$ cat src/rtl/attn_token_serializer.sv
// -----------------------------------------------------------------------------
// attn_token_serializer
//
// Output-side reader for the attention pipeline. A single start pulse launches
// one job: after PIPE_LAT edges the packed token matrix is captured into an
// internal buffer, then streamed one Q8.8 word per valid/ready handshake in
// row-major order with row/column tags and last flags.
//
// Ports
//   clk         in   rising-edge clock
//   rst         in   synchronous active-high reset
//   start       in   single-cycle launch pulse (Q/K/V presented this cycle)
//   mat_in      in   packed pipeline output, element (i,j) at word i*TOKEN_DIM+j
//   busy        out  high while waiting for the pipeline or streaming
//   m_valid     out  m_data holds a valid word
//   m_ready     in   consumer accepts the current word
//   m_data      out  current word (bit-exact copy of the captured element)
//   m_row       out  row index i of the current word
//   m_col       out  column index j of the current word
//   m_row_last  out  current word is the last column of its row
//   m_last      out  current word is the final word of the matrix
//   drop_err    out  sticky: a start arrived while a job was in flight
// -----------------------------------------------------------------------------
module attn_token_serializer #(
  parameter int  DATA_WIDTH = 16,
  parameter int  TOKEN_DIM  = 4,
  parameter int  TOKEN_NUM  = 8,
  parameter int  PIPE_LAT   = 3,
  localparam int ROW_W      = (TOKEN_NUM > 1) ? $clog2(TOKEN_NUM) : 1,
  localparam int COL_W      = (TOKEN_DIM > 1) ? $clog2(TOKEN_DIM) : 1
) (
  input  logic                                      clk,
  input  logic                                      rst,
  input  logic                                      start,
  input  logic [DATA_WIDTH*TOKEN_DIM*TOKEN_NUM-1:0] mat_in,
  output logic                                      busy,
  output logic                                      m_valid,
  input  logic                                      m_ready,
  output logic [DATA_WIDTH-1:0]                     m_data,
  output logic [ROW_W-1:0]                          m_row,
  output logic [COL_W-1:0]                          m_col,
  output logic                                      m_row_last,
  output logic                                      m_last,
  output logic                                      drop_err
);

  localparam int WORDS = TOKEN_NUM * TOKEN_DIM;
  localparam int K_W   = (WORDS > 1) ? $clog2(WORDS) : 1;
  localparam int LAT_W = (PIPE_LAT > 1) ? $clog2(PIPE_LAT) : 1;

  localparam logic [LAT_W-1:0] LAT_INIT = LAT_W'(PIPE_LAT - 1);
  localparam logic [COL_W-1:0] COL_MAX  = COL_W'(TOKEN_DIM - 1);
  localparam logic [K_W-1:0]   K_MAX    = K_W'(WORDS - 1);

  typedef enum logic [1:0] {
    S_IDLE   = 2'd0,
    S_WAIT   = 2'd1,
    S_STREAM = 2'd2
  } state_t;

  state_t r_state;
  state_t w_state_next;

  logic [LAT_W-1:0]      r_lat;
  logic [DATA_WIDTH-1:0] r_buf [WORDS];
  logic [DATA_WIDTH-1:0] w_words [WORDS];

  logic                  r_busy;
  logic                  r_valid;
  logic [DATA_WIDTH-1:0] r_data;
  logic [ROW_W-1:0]      r_row;
  logic [COL_W-1:0]      r_col;
  logic [K_W-1:0]        r_k;
  logic                  r_row_last;
  logic                  r_last;
  logic                  r_drop;

  logic                  w_load_lat;
  logic                  w_capture;
  logic                  w_drop;
  logic                  w_xfer;
  logic                  w_final;
  logic [K_W-1:0]        w_k_inc;
  logic                  w_col_wrap;
  logic [COL_W-1:0]      w_col_inc;
  logic [ROW_W-1:0]      w_row_inc;

  // Unpack the wide pipeline bus into an array of words, word k = i*TOKEN_DIM+j.
  genvar gi;
  generate
    for (gi = 0; gi < WORDS; gi++) begin : g_unpack
      assign w_words[gi] = mat_in[DATA_WIDTH*gi +: DATA_WIDTH];
    end
  endgenerate

  assign w_xfer  = r_valid & m_ready;
  assign w_final = w_xfer & r_last;

  // Row/column advance kept as separate counters so no divider is needed.
  assign w_k_inc    = r_k + K_W'(1);
  assign w_col_wrap = (r_col == COL_MAX);
  assign w_col_inc  = w_col_wrap ? '0 : (r_col + COL_W'(1));
  assign w_row_inc  = w_col_wrap ? (r_row + ROW_W'(1)) : r_row;

  // ---------------------------------------------------------------------------
  // FSM: state register
  // ---------------------------------------------------------------------------
  always_ff @(posedge clk) begin
    if (rst) begin
      r_state <= S_IDLE;
    end else begin
      r_state <= w_state_next;
    end
  end

  // ---------------------------------------------------------------------------
  // FSM: next state and control strobes
  // ---------------------------------------------------------------------------
  always_comb begin
    w_state_next = r_state;
    w_load_lat   = 1'b0;
    w_capture    = 1'b0;
    w_drop       = 1'b0;
    case (r_state)
      S_IDLE: begin
        if (start) begin
          w_state_next = S_WAIT;
          w_load_lat   = 1'b1;
        end
      end
      S_WAIT: begin
        if (start) begin
          w_drop = 1'b1;
        end
        if (r_lat == '0) begin
          w_capture    = 1'b1;
          w_state_next = S_STREAM;
        end
      end
      S_STREAM: begin
        if (w_final) begin
          // A start coinciding with the final transfer chains the next job.
          if (start) begin
            w_state_next = S_WAIT;
            w_load_lat   = 1'b1;
          end else begin
            w_state_next = S_IDLE;
          end
        end else if (start) begin
          w_drop = 1'b1;
        end
      end
      default: begin
        w_state_next = S_IDLE;
      end
    endcase
  end

  // ---------------------------------------------------------------------------
  // Datapath: latency counter, capture buffer and registered stream outputs
  // ---------------------------------------------------------------------------
  always_ff @(posedge clk) begin
    if (rst) begin
      r_lat      <= '0;
      r_busy     <= 1'b0;
      r_valid    <= 1'b0;
      r_data     <= '0;
      r_row      <= '0;
      r_col      <= '0;
      r_k        <= '0;
      r_row_last <= 1'b0;
      r_last     <= 1'b0;
      r_drop     <= 1'b0;
      for (int i = 0; i < WORDS; i++) begin
        r_buf[i] <= '0;
      end
    end else begin
      if (w_load_lat) begin
        r_lat <= LAT_INIT;
      end else if ((r_state == S_WAIT) && (r_lat != '0)) begin
        r_lat <= r_lat - LAT_W'(1);
      end

      if (w_drop) begin
        r_drop <= 1'b1;
      end

      r_busy <= (w_state_next != S_IDLE);

      if (w_capture) begin
        for (int i = 0; i < WORDS; i++) begin
          r_buf[i] <= w_words[i];
        end
        // Word 0 comes straight from the bus since the buffer is being
        // written on this same edge.
        r_valid    <= 1'b1;
        r_data     <= w_words[0];
        r_row      <= '0;
        r_col      <= '0;
        r_k        <= '0;
        r_row_last <= (TOKEN_DIM == 1);
        r_last     <= (WORDS == 1);
      end else if (w_xfer) begin
        if (r_last) begin
          r_valid    <= 1'b0;
          r_data     <= '0;
          r_row      <= '0;
          r_col      <= '0;
          r_k        <= '0;
          r_row_last <= 1'b0;
          r_last     <= 1'b0;
        end else begin
          r_k        <= w_k_inc;
          r_data     <= r_buf[w_k_inc];
          r_col      <= w_col_inc;
          r_row      <= w_row_inc;
          r_row_last <= (w_col_inc == COL_MAX);
          r_last     <= (w_k_inc == K_MAX);
        end
      end
    end
  end

  assign busy       = r_busy;
  assign m_valid    = r_valid;
  assign m_data     = r_data;
  assign m_row      = r_row;
  assign m_col      = r_col;
  assign m_row_last = r_row_last;
  assign m_last     = r_last;
  assign drop_err   = r_drop;

endmodule

$ cat config.mk
export PLATFORM = ihp-sg13g2
export DESIGN_NAME = attn_token_serializer
export DESIGN_NICKNAME = d
export VERILOG_FILES = /design/src/rtl/attn_token_serializer.sv
export SDC_FILE = /design/constraint.sdc
export NUM_CORES = 1
export LEC_CHECK = 0
export ABC_AREA = 1
export BUFFER_PORTS_ARGS = -buffer_cell sg13g2_buf_2
export CAP_MARGIN = 20
export CORE_UTILIZATION = 30
export DETAILED_ROUTE_END_ITERATION = 8
export GPL_ROUTABILITY_DRIVEN = 0
export MAX_ROUTING_LAYER = Metal4
export SYNTH_ARGS = -nofsm -noshare
export SYNTH_HDL_FRONTEND = slang
export SYNTH_SLANG_ARGS = --single-unit
$ cat constraint.sdc
create_clock -name clk -period 1.3 [get_ports clk]
set_input_delay 0.065 -clock clk [delete_from_list [all_inputs] [get_ports clk]]
set_output_delay 0.065 -clock clk [all_outputs]
set_load 0.01 [all_outputs]
==> results.json <==
{
  "synth_cells": 3462,
  "ys_seq_area_frac": 0.530,
  "final.min_clock_period_ns": 1.52,
  "rows": 108,
  "track_usage": 0.152,
  "synth.most_common_cell": "nand2_1",
  "root_buffer": "buf_16",
  "dieArea_sq_mm": 0.198,
  "power_density_mw_per_mm2": 582,
  "fin_cells": 5484,
  "area_growth_pct": 57.1,
  "routed-via-count": 30000,
  "p_leak_nw": 6220,
  "hold_depth": 4,
  "ir_drop_uv": 15000,
  "clk_latency_ns": 0.35,
  "grt.metal3_usage": 0.165,
  "required_ns": 1.52,
  "htree_levels": 4,
  "grt.metal4_usage": 0.0114,
  "ys_warn_count": 1,
  "grt_overflow": 0,
  "wire_per_inst_um": 32.5,
  "synthMuxAreaShare": 0,
  "vias_per_cell": 5.47,
  "wirelength_um": 178000,
  "yosys.area_share.simple": 0.229,
  "slew_violations": 0,
  "end_kind": "flip-flop",
  "rr_worst_depth": 13,
  "tritoncts": "built",
  "well_tap_count": 0,
  "timing.fmax_ghz": 0.660,
  "hold_viol": 0,
  "synth_top_area_cell": "dfrbpq_1",
  "cap_violations": 0,
  "multi_input_area_sq_mm": 0.0180,
  "io_buffers": 541,
  "start_kind": "flip-flop",
  "post-dp-hpwl_um": 132000,
  "die_w_um": 445,
  "initial_core_util": 0.302,
  "setup_ws_ns": -0.216,
  "violations": "max-fanout violations, negative setup slack",
  "synth.area.top_cells": "dfrbpq_1, nand2_1, o21ai_1",
  "hold_path_class": "input pin to flip-flop",
  "crit_path_max_fanout": 8,
  "ff_latch_area_sq_mm": 0.0268,
  "synth_comb_area_leader": "simple AND/OR/NAND/NOR gates",
  "die_h_um": 445,
  "crit_type": "flip-flop to flip-flop",
  "route.detailed.drc": 0,
  "synth_top_area_frac": 0.530,
  "skew_ns": 0.0116,
  "numCtsBuffers": 86,
  "grt_pass1_vias": 29500,
  "synth-xor-area-share": 0.000574,
  "groute.layer.metal2.usage": 0.278,
  "synth.cell_area_sq_mm": 0.0505,
  "status": "finished with violations",
  "maxSlewHeadroom": 0.905,
  "clock-sinks": 547,
  "grt.busiest_layer": "Metal2",
  "drive_above_1_share": 0.211,
  "cts_buffer_depth": 3,
  "setup_tns_ns": -5.04,
  "grt_pass1_wl_um": 242000,
  "drt_iter0_drc": 2485,
  "dp_slack_ns": -0.439,
  "worst_slew_pin_slew_ns": 0.239,
  "ys_ff_latch": 547,
  "fin_nets": 5989,
  "drv_fanout": 1,
  "dr.pass1.iters": 6,
  "critPathArrivalTime_ns": 1.74,
  "rsz0062_at_grt": "yes",
  "synth-compound-area-share": 0.117,
  "ant_nets": 0,
  "clk_transition_reported_paths_ns": 0.03,
  "synth_cell_type_count": 25,
  "syn_area_per_cell_sq_um": 14.6,
  "grt_start_max_net_pins": 17,
  "synthTopCellsByCount": "nand2_1, o21ai_1, dfrbpq_1, inv_1, nand3_1",
  "timing.final.crit_share": 1.17,
  "n_fill_cell": 9445,
  "setup-violations-final": 107,
  "antenna_found_initial": 2,
  "boundaryPins": 542,
  "dp_cells": 4801,
  "coreArea_sq_mm": 0.167,
  "synth_flop_cell": "dfrbpq_1"
}
worst paths after layout:
| kind | from | to | slack [ns] |
|---|---|---|---|
| setup / recovery | r_k[1] | m_data[11] | -0.22 |
| setup reg to reg | r_k[1] | m_data[11] | -0.22 |
| hold reg to reg | r_buf[13][6] | r_buf[13][6] | 0.28 |
| hold / removal | mat_in[169] | r_buf[10][9] | 0.26 |
worst max-delay path, stage by stage, from the launching register on:
cell	delay, ns
dfrbpq_2	0.22
buf_1	0.10
nand3_1	0.10
buf_2	0.11
nand2_2	0.04
nand2_2	0.11
buf_8	0.13
buf_16	0.09
buf_8	0.07
nand2_2	0.04
nand3_1	0.14
nand3_1	0.08
nand3_1	0.10
a21oi_2	0.07
sequential cells by signal (all words and copies together) (netlist names):
register	count
busy	1
m_data	16
r_buf	512
r_lat	2
r_state	2
m_col	2
r_k	5
m_last	1
m_row_last	1
m_row	3
drop_err	1
m_valid	1
metrics by stage:
step	power (mW)	util	hold slack, ns	instance area (sq um)
5_1_grt	47.3	0.474	0.173	79400
2_1_floorplan	26.2	-	0.164	54500
3_3_place_gp	27.9	0.371	0.232	62000
3_5_place_dp	28.0	0.371	0.237	62000
4_1_cts	45.4	0.454	0.0101	76000
6_report	46.2	0.474	0.261	79400
layout make-up:
type	instances	share of cell area
Multi-Input combinational cell	2151	0.226
Clock buffer	98	0.0560
Timing Repair Buffer	1606	0.292
Tie cell	547	0.0500
Antenna cell	1	0.0000686
Sequential cell	547	0.338
Inverter	534	0.0377
timing repair:
item,CTS,global route
setup buffers,30,52
pin swaps,47,100
setup endpoints to repair,234,413
hold buffers,514,1
endpoints found under the hold margin,532,1
resized for setup,169,342
report_power, final:
part | switching (mW) | internal (mW)
registers | 0.402 | 24.1
logic | 2.36 | 2.71
clock network | 5.63 | 10.9
cell families (layout without fill, tap and decap cells):
family / Yosys count / in the layout
DFF: 547 / 547
and+or+nand+nor: 1509 / 1509
buffers and inverters: 763 / 2238
AOI/OAI and AO/OA: 640 / 640
other: 1 / 548
xor gates and xnor gates: 2 / 2
per-layer routing:
| metal | part of all wire | wire, um |
|---|---|---|
| Metal4 | 0.071 | 12600 |
| Metal2 | 0.53 | 93700 |
| Metal5 | 0 | 0 |
| Metal3 | 0.40 | 71800 |
layout by cell type, fill, tap and decap left out:
cell type	count
buf_4	60
nand2_2	81
inv_4	5
inv_2	2
inv_1	523
xnor2_1	2
nor2_2	51
and3_1	1
nand2_1	944
inv_8	4
antennanp	1
a21oi_2	5
o21ai_1	555
nand3_1	296
nor2b_1	8
a21oi_1	37
buf_8	150
buf_16	173
nand4_1	1
dlygate4sd3_1	515
tiehi	547
a22oi_1	43
nor2_1	117
dfrbpq_2	3
dfrbpq_1	544
nor2b_2	3
nor3_1	7
buf_1	186
buf_2	620
Note: power is estimated with default switching activity, not from simulation.
